File: src/rtl/core_pkg.sv
// Shared types and constants for the multi-cycle RV32I control path.
package core_pkg;

  localparam logic [31:0] NopInstr = 32'h0000_0013;  // addi x0,x0,0

  localparam logic [6:0] OpLui    = 7'b0110111;
  localparam logic [6:0] OpAuipc  = 7'b0010111;
  localparam logic [6:0] OpJal    = 7'b1101111;
  localparam logic [6:0] OpJalr   = 7'b1100111;
  localparam logic [6:0] OpBranch = 7'b1100011;
  localparam logic [6:0] OpLoad   = 7'b0000011;
  localparam logic [6:0] OpStore  = 7'b0100011;
  localparam logic [6:0] OpImm    = 7'b0010011;
  localparam logic [6:0] OpOp     = 7'b0110011;

  // ALU control as understood by alu32; Sleft exists there but this core never issues it.
  typedef enum logic [1:0] {
    AluAdd    = 2'd0,
    AluSleft  = 2'd1,
    AluBranch = 2'd2,
    AluFunct  = 2'd3
  } aluop_e;

  typedef enum logic [1:0] {ASelRs1 = 2'd0, ASelPc = 2'd1, ASelZero = 2'd2} asel_e;
  typedef enum logic       {BSelRs2 = 1'b0, BSelImm = 1'b1} bsel_e;
  typedef enum logic [1:0] {WbAlu = 2'd0, WbMem = 2'd1, WbPc4 = 2'd2} wbsel_e;
  typedef enum logic       {PcSelPc4 = 1'b0, PcSelTarget = 1'b1} pcsel_e;

  // Coarse instruction class; selects the FSM path after Exec.
  typedef enum logic [2:0] {
    ClsAlu    = 3'd0,
    ClsBranch = 3'd1,
    ClsJump   = 3'd2,
    ClsLoad   = 3'd3,
    ClsStore  = 3'd4
  } iclass_e;

  typedef enum logic [2:0] {
    StFetch     = 3'd0,
    StFetchWait = 3'd1,
    StDecode    = 3'd2,
    StExec      = 3'd3,
    StMemReq    = 3'd4,
    StMemWait   = 3'd5,
    StWb        = 3'd6,
    StTrap      = 3'd7
  } state_e;

  typedef struct packed {
    aluop_e  aluop;
    asel_e   a_sel;
    bsel_e   b_sel;
    wbsel_e  wb_sel;
    iclass_e cls;
    logic    illegal;
  } dec_s;

endpackage

File: src/rtl/core_ctrl_if.sv
// Control-path bus: memory handshakes, ALU control and datapath strobes/selects.
interface core_ctrl_if;
  import core_pkg::*;

  logic        imem_req_o;
  logic        imem_gnt_i;
  logic        imem_rvalid_i;
  logic [31:0] instr_i;
  logic        dmem_req_o;
  logic        dmem_we_o;
  logic        dmem_gnt_i;
  logic        dmem_rvalid_i;
  logic        zero_i;
  aluop_e      aluop_o;
  logic [2:0]  funct3_o;
  logic [6:0]  funct7_o;
  logic        itype_o;
  asel_e       a_sel_o;
  bsel_e       b_sel_o;
  logic        ir_we_o;
  logic        rf_we_o;
  wbsel_e      wb_sel_o;
  logic        pc_we_o;
  pcsel_e      pc_sel_o;
  logic        trap_o;

  // Controller side.
  modport master (
    output imem_req_o, dmem_req_o, dmem_we_o, aluop_o, funct3_o, funct7_o, itype_o,
           a_sel_o, b_sel_o, ir_we_o, rf_we_o, wb_sel_o, pc_we_o, pc_sel_o, trap_o,
    input  imem_gnt_i, imem_rvalid_i, instr_i, dmem_gnt_i, dmem_rvalid_i, zero_i
  );

  // Memory / datapath side.
  modport slave (
    input  imem_req_o, dmem_req_o, dmem_we_o, aluop_o, funct3_o, funct7_o, itype_o,
           a_sel_o, b_sel_o, ir_we_o, rf_we_o, wb_sel_o, pc_we_o, pc_sel_o, trap_o,
    output imem_gnt_i, imem_rvalid_i, instr_i, dmem_gnt_i, dmem_rvalid_i, zero_i
  );

endinterface

File: src/rtl/core_decode.sv
// Combinational opcode decoder: ALU control, operand selects, writeback source, class.
module core_decode
  import core_pkg::*;
(
  input  logic [6:0] i_opcode,
  output dec_s       o_dec
);

  // Map each RV32I base opcode onto its control pattern; anything else is illegal.
  always_comb begin
    // NOTE: every field gets a default first so no path leaves it unassigned (no latch).
    o_dec.aluop   = AluAdd;
    o_dec.a_sel   = ASelRs1;
    o_dec.b_sel   = BSelRs2;
    o_dec.wb_sel  = WbAlu;
    o_dec.cls     = ClsAlu;
    o_dec.illegal = 1'b0;
    case (i_opcode)
      OpOp: begin
        o_dec.aluop = AluFunct;
      end
      OpImm: begin
        o_dec.aluop = AluFunct;
        o_dec.b_sel = BSelImm;
      end
      OpBranch: begin
        o_dec.aluop = AluBranch;
        o_dec.cls   = ClsBranch;
      end
      OpLoad: begin
        o_dec.b_sel  = BSelImm;
        o_dec.wb_sel = WbMem;
        o_dec.cls    = ClsLoad;
      end
      OpStore: begin
        o_dec.b_sel = BSelImm;
        o_dec.cls   = ClsStore;
      end
      OpJalr: begin
        o_dec.b_sel  = BSelImm;
        o_dec.wb_sel = WbPc4;
        o_dec.cls    = ClsJump;
      end
      OpJal: begin
        o_dec.a_sel  = ASelPc;
        o_dec.b_sel  = BSelImm;
        o_dec.wb_sel = WbPc4;
        o_dec.cls    = ClsJump;
      end
      OpAuipc: begin
        o_dec.a_sel = ASelPc;
        o_dec.b_sel = BSelImm;
      end
      OpLui: begin
        o_dec.a_sel = ASelZero;
        o_dec.b_sel = BSelImm;
      end
      default: begin
        o_dec.illegal = 1'b1;
      end
    endcase
  end

endmodule

File: src/rtl/core_ctrl.sv
// Multi-cycle RV32I control FSM: fetch, decode, execute, memory, writeback sequencing.
module core_ctrl
  import core_pkg::*;
#(
  parameter bit HaltOnIllegal = 1'b1
) (
  input  logic             clk_i,
  input  logic             rst_i,
  core_ctrl_if.master      bus
);

  state_e      r_state;
  state_e      w_next_state;
  logic [31:0] r_ir;
  dec_s        w_dec;

  aluop_e      r_aluop;
  asel_e       r_a_sel;
  bsel_e       r_b_sel;
  wbsel_e      r_wb_sel;
  iclass_e     r_cls;
  logic [2:0]  r_funct3;
  logic [6:0]  r_funct7;
  logic        r_itype;
  logic        r_rd_nz;
  logic        r_trap;

  // rs1/rs2 fields feed the register file in the datapath, not this controller.
  logic        w_unused_ir;
  assign w_unused_ir = ^r_ir[24:15];

  core_decode u_decode (
    .i_opcode (r_ir[6:0]),
    .o_dec    (w_dec)
  );

  // State register.
  always_ff @(posedge clk_i or posedge rst_i) begin
    // NOTE: sequential state uses non-blocking assignments so all flops update together.
    if (rst_i) r_state <= StFetch;
    else       r_state <= w_next_state;
  end

  // Controller's own copy of the instruction, loaded on the same strobe as the datapath IR.
  always_ff @(posedge clk_i or posedge rst_i) begin
    if (rst_i)                                              r_ir <= NopInstr;
    else if (r_state == StFetchWait && bus.imem_rvalid_i)   r_ir <= instr_i_w();
  end

  function automatic logic [31:0] instr_i_w();
    return bus.instr_i;
  endfunction

  // Decoded controls captured in Decode, held unchanged through Exec..Wb.
  always_ff @(posedge clk_i or posedge rst_i) begin
    if (rst_i) begin
      r_aluop  <= AluAdd;
      r_a_sel  <= ASelRs1;
      r_b_sel  <= BSelRs2;
      r_wb_sel <= WbAlu;
      r_cls    <= ClsAlu;
      r_funct3 <= 3'd0;
      r_funct7 <= 7'd0;
      r_itype  <= 1'b0;
      r_rd_nz  <= 1'b0;
    end else if (r_state == StDecode) begin
      r_aluop  <= w_dec.aluop;
      r_a_sel  <= w_dec.a_sel;
      r_b_sel  <= w_dec.b_sel;
      r_wb_sel <= w_dec.wb_sel;
      r_cls    <= w_dec.cls;
      r_funct3 <= r_ir[14:12];
      r_funct7 <= r_ir[31:25];
      r_itype  <= (r_ir[6:0] == OpImm);
      // An illegal word falling through as a NOP must not write the register file.
      r_rd_nz  <= (r_ir[11:7] != 5'd0) && !w_dec.illegal;
    end
  end

  // Sticky illegal-instruction flag; only reset clears it.
  always_ff @(posedge clk_i or posedge rst_i) begin
    if (rst_i)                                    r_trap <= 1'b0;
    else if (r_state == StDecode && w_dec.illegal) r_trap <= 1'b1;
  end

  // Next-state logic.
  always_comb begin
    w_next_state = r_state;
    case (r_state)
      StFetch:     if (bus.imem_gnt_i)    w_next_state = StFetchWait;
      StFetchWait: if (bus.imem_rvalid_i) w_next_state = StDecode;
      StDecode: begin
        if (!w_dec.illegal)    w_next_state = StExec;
        else if (HaltOnIllegal) w_next_state = StTrap;
        else                    w_next_state = StWb;
      end
      StExec: begin
        case (r_cls)
          ClsBranch:         w_next_state = StFetch;
          ClsLoad, ClsStore: w_next_state = StMemReq;
          default:           w_next_state = StWb;
        endcase
      end
      StMemReq:  if (bus.dmem_gnt_i) w_next_state = StMemWait;
      StMemWait: begin
        if (bus.dmem_rvalid_i) w_next_state = (r_cls == ClsStore) ? StFetch : StWb;
      end
      StWb:      w_next_state = StFetch;
      StTrap:    w_next_state = StTrap;
      default:   w_next_state = StFetch;
    endcase
  end

  // Output logic: strobes/requests from state (and handshake inputs), selects from registers.
  always_comb begin
    bus.imem_req_o = 1'b0;
    bus.ir_we_o    = 1'b0;
    bus.dmem_req_o = 1'b0;
    bus.dmem_we_o  = 1'b0;
    bus.rf_we_o    = 1'b0;
    bus.pc_we_o    = 1'b0;
    bus.pc_sel_o   = PcSelPc4;
    bus.aluop_o    = r_aluop;
    bus.funct3_o   = r_funct3;
    bus.funct7_o   = r_funct7;
    bus.itype_o    = r_itype;
    bus.a_sel_o    = r_a_sel;
    bus.b_sel_o    = r_b_sel;
    bus.wb_sel_o   = r_wb_sel;
    bus.trap_o     = r_trap;
    case (r_state)
      // Held off while reset is asserted so the fetch starts only after release.
      StFetch:     bus.imem_req_o = !rst_i;
      StFetchWait: bus.ir_we_o    = bus.imem_rvalid_i;
      StExec: begin
        if (r_cls == ClsBranch) begin
          bus.pc_we_o  = 1'b1;
          bus.pc_sel_o = bus.zero_i ? PcSelTarget : PcSelPc4;
        end else if (r_cls == ClsJump) begin
          bus.pc_we_o  = 1'b1;
          bus.pc_sel_o = PcSelTarget;
        end
      end
      StMemReq: begin
        bus.dmem_req_o = 1'b1;
        bus.dmem_we_o  = (r_cls == ClsStore);
      end
      StMemWait: begin
        bus.pc_we_o = bus.dmem_rvalid_i && (r_cls == ClsStore);
      end
      StWb: begin
        bus.rf_we_o = r_rd_nz;
        // Jumps already redirected the PC in Exec.
        bus.pc_we_o = (r_cls != ClsJump);
      end
      default: ;
    endcase
  end

endmodule
File: src/flat_wrapper.sv
// flat-port wrapper written by rule: the top's interface ports become plain ports
module core_ctrl_flat import core_pkg::*;
#(
  parameter bit HaltOnIllegal = 1'b1
)
  (clk_i, rst_i, bus_imem_req_o, bus_dmem_req_o, bus_dmem_we_o, bus_aluop_o, bus_funct3_o, bus_funct7_o, bus_itype_o, bus_a_sel_o, bus_b_sel_o, bus_ir_we_o, bus_rf_we_o, bus_wb_sel_o, bus_pc_we_o, bus_pc_sel_o, bus_trap_o, bus_imem_gnt_i, bus_imem_rvalid_i, bus_instr_i, bus_dmem_gnt_i, bus_dmem_rvalid_i, bus_zero_i);
  core_ctrl_if bus_i ();
  input  logic clk_i;
  input  logic rst_i;
  output wire logic [$bits(bus_i.imem_req_o)-1:0] bus_imem_req_o;
  output wire logic [$bits(bus_i.dmem_req_o)-1:0] bus_dmem_req_o;
  output wire logic [$bits(bus_i.dmem_we_o)-1:0] bus_dmem_we_o;
  output wire logic [$bits(bus_i.aluop_o)-1:0] bus_aluop_o;
  output wire logic [$bits(bus_i.funct3_o)-1:0] bus_funct3_o;
  output wire logic [$bits(bus_i.funct7_o)-1:0] bus_funct7_o;
  output wire logic [$bits(bus_i.itype_o)-1:0] bus_itype_o;
  output wire logic [$bits(bus_i.a_sel_o)-1:0] bus_a_sel_o;
  output wire logic [$bits(bus_i.b_sel_o)-1:0] bus_b_sel_o;
  output wire logic [$bits(bus_i.ir_we_o)-1:0] bus_ir_we_o;
  output wire logic [$bits(bus_i.rf_we_o)-1:0] bus_rf_we_o;
  output wire logic [$bits(bus_i.wb_sel_o)-1:0] bus_wb_sel_o;
  output wire logic [$bits(bus_i.pc_we_o)-1:0] bus_pc_we_o;
  output wire logic [$bits(bus_i.pc_sel_o)-1:0] bus_pc_sel_o;
  output wire logic [$bits(bus_i.trap_o)-1:0] bus_trap_o;
  input wire logic [$bits(bus_i.imem_gnt_i)-1:0] bus_imem_gnt_i;
  input wire logic [$bits(bus_i.imem_rvalid_i)-1:0] bus_imem_rvalid_i;
  input wire logic [$bits(bus_i.instr_i)-1:0] bus_instr_i;
  input wire logic [$bits(bus_i.dmem_gnt_i)-1:0] bus_dmem_gnt_i;
  input wire logic [$bits(bus_i.dmem_rvalid_i)-1:0] bus_dmem_rvalid_i;
  input wire logic [$bits(bus_i.zero_i)-1:0] bus_zero_i;
  assign bus_imem_req_o = bus_i.imem_req_o;
  assign bus_dmem_req_o = bus_i.dmem_req_o;
  assign bus_dmem_we_o = bus_i.dmem_we_o;
  assign bus_aluop_o = bus_i.aluop_o;
  assign bus_funct3_o = bus_i.funct3_o;
  assign bus_funct7_o = bus_i.funct7_o;
  assign bus_itype_o = bus_i.itype_o;
  assign bus_a_sel_o = bus_i.a_sel_o;
  assign bus_b_sel_o = bus_i.b_sel_o;
  assign bus_ir_we_o = bus_i.ir_we_o;
  assign bus_rf_we_o = bus_i.rf_we_o;
  assign bus_wb_sel_o = bus_i.wb_sel_o;
  assign bus_pc_we_o = bus_i.pc_we_o;
  assign bus_pc_sel_o = bus_i.pc_sel_o;
  assign bus_trap_o = bus_i.trap_o;
  assign bus_i.imem_gnt_i = bus_imem_gnt_i;
  assign bus_i.imem_rvalid_i = bus_imem_rvalid_i;
  assign bus_i.instr_i = bus_instr_i;
  assign bus_i.dmem_gnt_i = bus_dmem_gnt_i;
  assign bus_i.dmem_rvalid_i = bus_dmem_rvalid_i;
  assign bus_i.zero_i = bus_zero_i;
  core_ctrl #(.HaltOnIllegal(HaltOnIllegal)) u_core (.clk_i(clk_i), .rst_i(rst_i), .bus(bus_i));
endmodule
File: config.mk
export PLATFORM = ihp-sg13g2
export DESIGN_NAME = core_ctrl_flat
export DESIGN_NICKNAME = d
export VERILOG_FILES = /design/src/rtl/core_pkg.sv /design/src/rtl/core_ctrl_if.sv /design/src/rtl/core_decode.sv /design/src/rtl/core_ctrl.sv /design/src/flat_wrapper.sv
export SDC_FILE = /design/constraint.sdc
export NUM_CORES = 1
export LEC_CHECK = 0
export BUFFER_PORTS_ARGS = -buffer_cell sg13g2_buf_2
export CORE_ASPECT_RATIO = 0.9
export CORE_MARGIN = 20
export CORE_UTILIZATION = 44
export CTS_CLUSTER_SIZE = 5
export DETAILED_ROUTE_END_ITERATION = 8
export PLACE_DENSITY_LB_ADDON = 0.08
export SYNTH_ARGS = -nofsm -noshare
export SYNTH_HDL_FRONTEND = slang
export SYNTH_SLANG_ARGS = --single-unit
export TNS_END_PERCENT = 50
File: constraint.sdc
create_clock -name clk_i -period 1.8 [get_ports clk_i]
set_clock_uncertainty 0.15 [all_clocks]
set_input_delay 0.27 -clock clk_i [delete_from_list [all_inputs] [get_ports clk_i]]
set_output_delay 0.27 -clock clk_i [all_outputs]
set_load 0.01 [all_outputs]
### Yosys cells after proc, flatten, opt, wreduce, memory -nomap -nowiden

Cells that the tools add are included.

| word-level totals | value |
|---|---|
| bits in registers | 58 |

| cells by class | value |
|---|---|
| multiplexer cells | 25 |
| eq/ne operators | 25 |
| reduce and logical (&&, ||, !) cells | 14 |

Operator list:

| operator | number |
|---|---|
| one-hot mux 3 bit (8 select lines) | 1 |
| == test 7 x 6 -> 1 bit, second input constant | 3 |
| == test 7 bit, second input constant | 3 |
| two-way mux 3 bit | 6 |
| == test 3 bit, second input constant | 5 |
| == test 7 x 5 -> 1 bit, second input constant | 2 |
| == test 3 x 2 -> 1 bit, second input constant | 4 |
| two-way mux 1 bit | 12 |
| one-hot mux 2 bit (2 select lines) | 3 |
| one-hot mux 3 bit (4 select lines) | 1 |
| OR reduction 9 bit | 1 |
| inequality test 2 bit, second input constant | 4 |
| OR reduction 2 bit | 4 |
| == test 7 x 2 -> 1 bit, second input constant | 1 |
| OR reduction 7 bit | 1 |
| == test 3 x 1 -> 1 bit, second input constant | 2 |
| one-hot mux 3 bit (2 select lines) | 1 |
| nonzero test 5 bit | 1 |
| logical AND 1 bit | 4 |
| AND reduction 4 bit | 1 |
| zero test 3 bit | 1 |
| inequality test 3 x 2 -> 1 bit, second input constant | 1 |
| one-hot mux 1 bit (3 select lines) | 1 |
| zero test 1 bit | 1 |

### Longest topological paths before layout

Gate-level depths: netlist of the first run.

| depth | value |
|---|---|
| depth in word-level cells | 4 |
| depth in mapped cells | 7 |
| mapped depth without buffers | 4 |

### Hierarchy

From an unflattened synthesis of the first run, not the netlist that was laid out.

| unflattened totals | value |
|---|---|
| cells, all modules | 204 |
| area total of the unflattened synthesis | 4347.2 um2 |

By module, submodules not included:

| module | area each (um2) | times used | cells each |
|---|---|---|---|
| core_ctrl | 3973.5 | 1 | 168 |
| core_decode | 373.7 | 1 | 36 |

### Least setup slack after synthesis of the first run

OpenSTA, ideal clock, no wires.

| timing path | value |
|---|---|
| path kind | flip-flop to flip-flop |
| start point | reg u_core.r_state[0] |
| end point | reg u_core.r_ir[6] |
| setup time | 0.122 ns |
| path slack | 0.710 ns |
| cell stages (with the launch flop) | 7 |
| period minus slack after synthesis | 1.090 ns |
| arrival time | 0.817 ns |
| path through | dfrbpq_1 buf_16 inv_1 nor3_2 buf_4 buf_8 mux2_1 |

| on the way | value |
|---|---|
| word-level cells in the longest chain between the ends | 2 |

Ends and longest elaborated chain:

| element | line | source |
|---|---|---|
| from (decl) | core_ctrl.sv:12 | `state_e r_state;` |
| from (signal assigned) | core_ctrl.sv:40 | `if (rst_i) r_state <= StFetch;` |
| from (signal assigned) | core_ctrl.sv:41 | `else r_state <= w_next_state;` |
| == test 3 x 1 -> 1 bit | core_ctrl.sv:47 | `else if (r_state == StFetchWait && bus.imem_rvalid_i) r_ir <= instr_i_w();` |
| logical AND 1 bit | core_ctrl.sv:47 |  |
| to (signal assigned) | core_ctrl.sv:46 | `if (rst_i) r_ir <= NopInstr;` |
| to (signal assigned) | core_ctrl.sv:47 |  |
| to (decl) | core_ctrl.sv:14 | `logic [31:0] r_ir;` |

No other way between the ends.
A chain may end at the register's enable or synchronous reset.

### Worst setup path after layout of the first run

| timing path | value |
|---|---|
| start point | reg u_core.r_state[0] |
| end point | out bus_pc_we_o |

| on the way | value |
|---|---|
| word-level cells in the longest chain between the ends | 2 |

Ends and longest elaborated chain:

| element | line | source |
|---|---|---|
| == test 3 bit / == test 3 x 2 -> 1 bit (equally long branches) | core_ctrl.sv:131 | `case (r_state)` |
| one-hot mux 1 bit (3 select lines) * | core_ctrl.sv:131 |  |
| to (decl) | flat_wrapper.sv:22 | `output wire logic [$bits(bus_i.pc_we_o)-1:0] bus_pc_we_o;` |

Mark *: on every way between the ends. The rest lies on a longest branch, timed or not.

==> results of run 1 <==
metrics by stage:
| stage | cell area, um2 | cells | power, mW | worst slack, ns |
|---|---|---|---|---|
| after floorplan | 4200 | 211 | 1.52 | 0.333 |
| after global placement | 4700 | 278 | 1.56 | 0.300 |
| after detailed placement | 4700 | 278 | 1.56 | 0.293 |
| after CTS | 4830 | 287 | 1.96 | 0.245 |
| after global routing | 4840 | 288 | 2.01 | 0.140 |
| final | 4840 | 288 | 1.94 | 0.256 |
flip-flops by register name (all words and copies together) (netlist names), 2 cells and up:
register and count:
u_core.r_state 3, u_core.bus.a_sel_o 2, u_core.bus.funct3_o 3, u_core.bus.funct7_o 7, u_core.r_ir 22, u_core.r_cls 3
u_core.bus.wb_sel_o 2, u_core.bus.aluop_o 2
cells in the final DEF (no fill, tap or decap), types with 3 or more instances in the layout:
master / instances
a21o_1: 6
a21oi_1: 9
a22oi_1: 3
and2_1: 3
buf_1: 19
buf_2: 60
buf_4: 9
dfrbpq_1: 48
inv_1: 7
mux2_1: 28
nand2_1: 16
nand2b_1: 5
nand3_1: 8
nand4_1: 3
nor2_1: 16
nor2b_1: 7
nor3_1: 4
nor4_1: 7
o21ai_1: 11
xnor2_1: 3
cell families (layout without fill, tap and decap cells):
logic type / after synthesis / count (layout) / share of synthesized area [%]
muxes: 28 / 28 / 12.1
DFF: 48 / 48 / 55.9
and+or+nand+nor: 83 / 83 / 18.3
AOI/OAI and AO/OA: 30 / 30 / 7.25
buffers and inverters: 19 / 96 / 5.40
xor gates and xnor gates: 3 / 3 / 1.04
final cells by class:
type	count	area, um2
clock buffers	9	131
fillers	501	4090
inverters	7	38.1
multi-input cells	144	1630
flip-flops and latches	48	2350
repair buffers	80	699
worst max path at each step:
stage | end | start | cells past startpoint | slack (ns)
floorplan | u_core.bus.a_sel_o[0] | rst_i | 1 | 0.33
global placement | u_core.r_ir[14] | bus_imem_rvalid_i | 5 | 0.30
detailed placement | u_core.r_ir[12] | bus_imem_rvalid_i | 5 | 0.29
CTS | bus_ir_we_o | u_core.r_state[2] | 3 | 0.24
global route | bus_pc_we_o | u_core.r_state[0] | 6 | 0.14
finish | bus_pc_we_o | u_core.r_state[0] | 6 | 0.26
report_power, final:
part	total, mW	switching [mW]	internal [mW]
sequential	1.46	0.0112	1.45
combinational	0.0826	0.0405	0.0421
clock	0.399	0.216	0.184
total	1.94	0.267	1.68
metal layers:
layer   routed length (um)  part of all wire (%)  up-vias
Metal2                3620                    51      733
Metal5                   0                     0        -
Metal1                   -                     -      927
Metal3                3490                    49       14
Metal4                  58                  0.81        0
repair_timing:
action	4_1_cts	5_1_grt
hold endpoints to repair	0	1
setup endpoints to repair	0	0
hold buffers	0	1
critical path, stage by stage, from the launching register on:
cell and delay, ns:
dfrbpq_1 0.22, buf_1 0.16, nand3b_1 0.14, o21ai_1 0.11, nand3_1 0.10, o21ai_1 0.05
buf_2 0.11
==> results.cfg, run 1 <==
[outcome]
status = finished, final reports clean

[power_and_ir_drop]
p_leak_nw = 279
vdd_drop_max_mv = 2.96
powerDensity_nw_per_um2 = 401

[clock_network]
cts_tree = built
cts_buffer_depth = 2
cts.sinks = 48
clk_latency_ns = 0.23
postCtsSetupBuffers = 0
cts_root_buf = buf_4
cts_buffers = 9
cts_max_level = 3
cts-resized-gates = 0
clkSlewWorstSetupHoldPaths_ns = 0.04

[sta]
tns_ns = 0
drv_fanout = 0
slew_headroom_pct = 85.9
fmax_ghz = 0.648
fin_crit_ns = 1.54
finalMaxSlewViolations = 0
finalCritPeriodShare_pct = 85.8
tightest_slew_ns = 0.353
setup_viol = 0
rsz0062_at_grt = false
final_hold_viol_count = 0
worst_hold_slack_ns = 0.0190

[worst_hold_path]
holdPathStages = 2
min-delay-start = bus_instr_i[0]
hold_class = input port to flip-flop
holdPathEnd = u_core.r_ir[0]

[logic_synthesis]
synthCells = 211
netlist.area_leader.share_pct = 55.9
syn_area_um2 = 4200
avgSynthCellArea_um2 = 19.9
synthFlopType = dfrbpq_1
synth_most_common_cell = dfrbpq_1
yosys-top-cells-area = dfrbpq_1, mux2_1, nand2_1
ys_seq_area_share_pct = 55.9
synth_top_area_cell = dfrbpq_1
ys_top_cells_by_count = dfrbpq_1, mux2_1, nand2_1, nor2_1, o21ai_1
synth_nets = 250
ys_types = 33
ys_ff_latch = 48
synth_warnings = 1

[routing]
wirelength_um = 7170
vias = 1674
drc = 0
drt_iter0_markers = 65
dr.pass1.iters = 4
vias_per_cell = 5.81
postRouteAntennaNets = 0
routedWlPerCell_um = 24.9

[grt]
grt_start_max_net_pins = 9
first_global_vias = 1816
grt-ovfl-total = 0
gr-max-usage-layer = Metal2
grtUsagemetal4_pct = 0
antenna_found_initial = 0
grt_pass1_wl_um = 11400
grt.metal3_usage_pct = 9.72
use_metal2_pct = 12.6
track_usage_pct = 5.51

[placed_design]
dp_hpwl_um = 5720
gp_congestion = 0.513
port_buffers = 54

[worst_setup_path]
reg2reg_from = u_core.r_state[2]
crit_required_ns = 1.38
cp_max_fo = 6
reg2reg_to = u_core.r_ir[12]
cp-start-kind = flip-flop
reg2reg_slack_ns = 0.39
arrival_ns = 1.12
r2r_cells = 4
cp-end-kind = primary output
critical_path_class = flip-flop to primary output

[floorplan]
tapCellCount = 0
initial_core_util_pct = 47.1
num_io_pins = 65
die_w_um = 143
fp.dieH_um = 133
die_area_um2 = 19000
rows = 23
core_um2 = 8930

[finish]
drive_gt1_share_pct = 26.4
area.growth.synth_to_final_pct = 15.2
nNetsFinal = 329
postLayoutCoreUtil_pct = 54.2
diodes = 0

[run]
maxCapViolations = 0
Note: power is estimated with default switching activity, not from simulation.
==> run 2, diff against run 1 <==
==> constraint.sdc (replaced) <==
create_clock -name clk_i -period 1.8 [get_ports clk_i]
set_clock_uncertainty 0.15 [all_clocks]
set_input_delay 0.09 -clock clk_i [delete_from_list [all_inputs] [get_ports clk_i]]
set_output_delay 0.09 -clock clk_i [all_outputs]
set_load 0.01 [all_outputs]
==> run 2 against run 1 <==
Net effect: global-route usage rose by 0.16 points; critical path depth grew 1; via count grew 3.4%; sequential share of layout area shrank 3.8 points; worst setup slack worse by 0.19 ns; design area is 8.5% higher; worst hold slack improved by 0.0079 ns; sequential power about the same; wire length grew 3.3%; register-to-register slack got worse by 0.32 ns; non-clock buffer count up 25; cell count is 8.7% higher; critical endpoint is now u_core.r_state[0].
==> results.cfg, run 2 (same netlist as run 1, synthesis figures left out) <==
[worst_setup_path]
startpoint = u_core.r_state[2]
cp_max_fo = 8
crit_required_ns = 1.76
reg2reg_from = u_core.r_state[2]
critical_path_class = flip-flop to flip-flop
reg2reg_slack_ns = 0.07
arrival_ns = 1.69
r2r_cells = 7
worstSetupEndpoint = u_core.r_state[0]
cp-end-kind = flip-flop
reg2reg_to = u_core.r_state[0]
cp-start-kind = flip-flop

[clock_network]
cts_root_buf = buf_4
cts_max_level = 3
cts.sinks = 48
cts_buffer_depth = 2
clk_latency_ns = 0.23
cts_buffers = 9
clkSlewWorstSetupHoldPaths_ns = 0.04
postCtsSetupBuffers = 0
cts_tree = built

[power_and_ir_drop]
pwr-share-clk_pct = 20.1
p_int_mw = 1.70
switching_power_mw = 0.265
pwr-share-comb_pct = 5.6
p_leak_nw = 262
power_switching_share_pct = 13.5
powerDensity_nw_per_um2 = 374
vdd_drop_max_mv = 4.67
power_frac_seq_pct = 74.3

[routing]
drc = 0
routedWlPerCell_um = 23.7
vias = 1731
postRouteAntennaNets = 0
wirelength_um = 7410
vias_per_cell = 5.53
drt_iter0_markers = 95
dr.pass1.iters = 4

[finish]
area.growth.synth_to_final_pct = 25.1
postLayoutCoreUtil_pct = 58.9
layout_common_cells = buf_2, dfrbpq_1, mux2_1, dlygate4sd3_1, buf_1
diodes = 0
nNetsFinal = 354
largest_register_ffs = 22
regMostFlops = u_core.r_ir
drive_gt1_share_pct = 24.0
final_common_cell = buf_2

[floorplan]
die_area_um2 = 19000
num_io_pins = 65
fp.dieH_um = 133
initial_core_util_pct = 47.1
rows = 23
tapCellCount = 0
core_um2 = 8930
die_w_um = 143

[placed_design]
gp_congestion = 0.513
dp_hpwl_um = 5710
port_buffers = 54

[grt]
track_usage_pct = 5.66
grt-ovfl-total = 0
first_global_vias = 1847
grt_pass1_wl_um = 11800
antenna_found_initial = 0
grt_start_max_net_pins = 9

[sta]
tns_ns = 0
tightest_slew_ns = 0.384
slew_headroom_pct = 84.7
rsz0062_at_grt = false
fmax_ghz = 0.578
drv_fanout = 0
finalCritPeriodShare_pct = 96.1
final_hold_viol_count = 0
finalMaxSlewViolations = 0
setup_viol = 0
worst_hold_slack_ns = 0.0268
fin_crit_ns = 1.73

[worst_hold_path]
hold_class = input port to flip-flop

[outcome]
status = finished, final reports clean

[run]
maxCapViolations = 0
## run 2: through the flow
| stage | power (mW) | instances | setup WS, ns | cell area (um2) |
|---|---|---|---|---|
| 2_1_floorplan | 1.52 | 211 | 0.513 | 4200 |
| 3_3_place_gp | 1.56 | 279 | 0.471 | 4710 |
| 3_5_place_dp | 1.56 | 279 | 0.455 | 4710 |
| 4_1_cts | 1.98 | 313 | 0.0134 | 5250 |
| 5_1_grt | 2.03 | 313 | 0.00574 | 5260 |
| 6_report | 1.97 | 313 | 0.0704 | 5260 |
## run 2: power by group through the flow
| stage | sequential [mW] | clock (mW) | combinational [mW] |
|---|---|---|---|
| floorplan | 1.48 | 0 | 0.0476 |
| detailed placement | 1.48 | 0 | 0.0810 |
| global route | 1.46 | 0.448 | 0.121 |
| CTS | 1.46 | 0.411 | 0.111 |
| global placement | 1.48 | 0 | 0.0796 |
| finish | 1.46 | 0.395 | 0.111 |
## run 2: worst min path at each step
stage | startpoint | endpoint | slack, ns | cells past startpoint
2_1_floorplan | bus_instr_i[0] | u_core.r_ir[0] | 0.01 | 1
3_3_place_gp | bus_instr_i[1] | u_core.r_ir[1] | 0.07 | 2
3_5_place_dp | bus_instr_i[1] | u_core.r_ir[1] | 0.08 | 2
4_1_cts | bus_dmem_rvalid_i | u_core.r_state[2] | 0.01 | 4
5_1_grt | bus_dmem_rvalid_i | u_core.r_state[2] | 0.04 | 4
6_report | bus_dmem_rvalid_i | u_core.r_state[2] | 0.03 | 4
## run 2: timing repair
item	4_1_cts	5_1_grt
endpoints found under the setup margin	0	1
endpoints found under the hold margin	23	0
gates resized for setup	0	2
hold buffers	25	0
## run 2: worst max-delay path, cell delays in order (launching register included)
cell and delay [ns]:
dfrbpq_1 0.19, buf_1 0.15, buf_4 0.15, nand2b_1 0.09, and3_1 0.12, dlygate4sd3_1 0.36
a21oi_1 0.03, dlygate4sd3_1 0.38
## run 2: cell type report
class / count / area [um2]
fillers: 477 / 3670
flip-flops and latches: 48 / 2350
multi-input cells: 144 / 1630
repair buffers: 105 / 1110
clock buffers: 9 / 131
inverters: 7 / 38.1
## run 2: routing by layer
metal / share of wire, % / vias to the layer above / wire [um] / global-route usage, %
Metal1: - / 983 / - / -
Metal2: 53 / 736 / 3940 / 13.6
Metal3: 46 / 12 / 3390 / 9.44
Metal4: 1.0 / 0 / 76 / 0
Metal5: 0 / - / 0 / 0
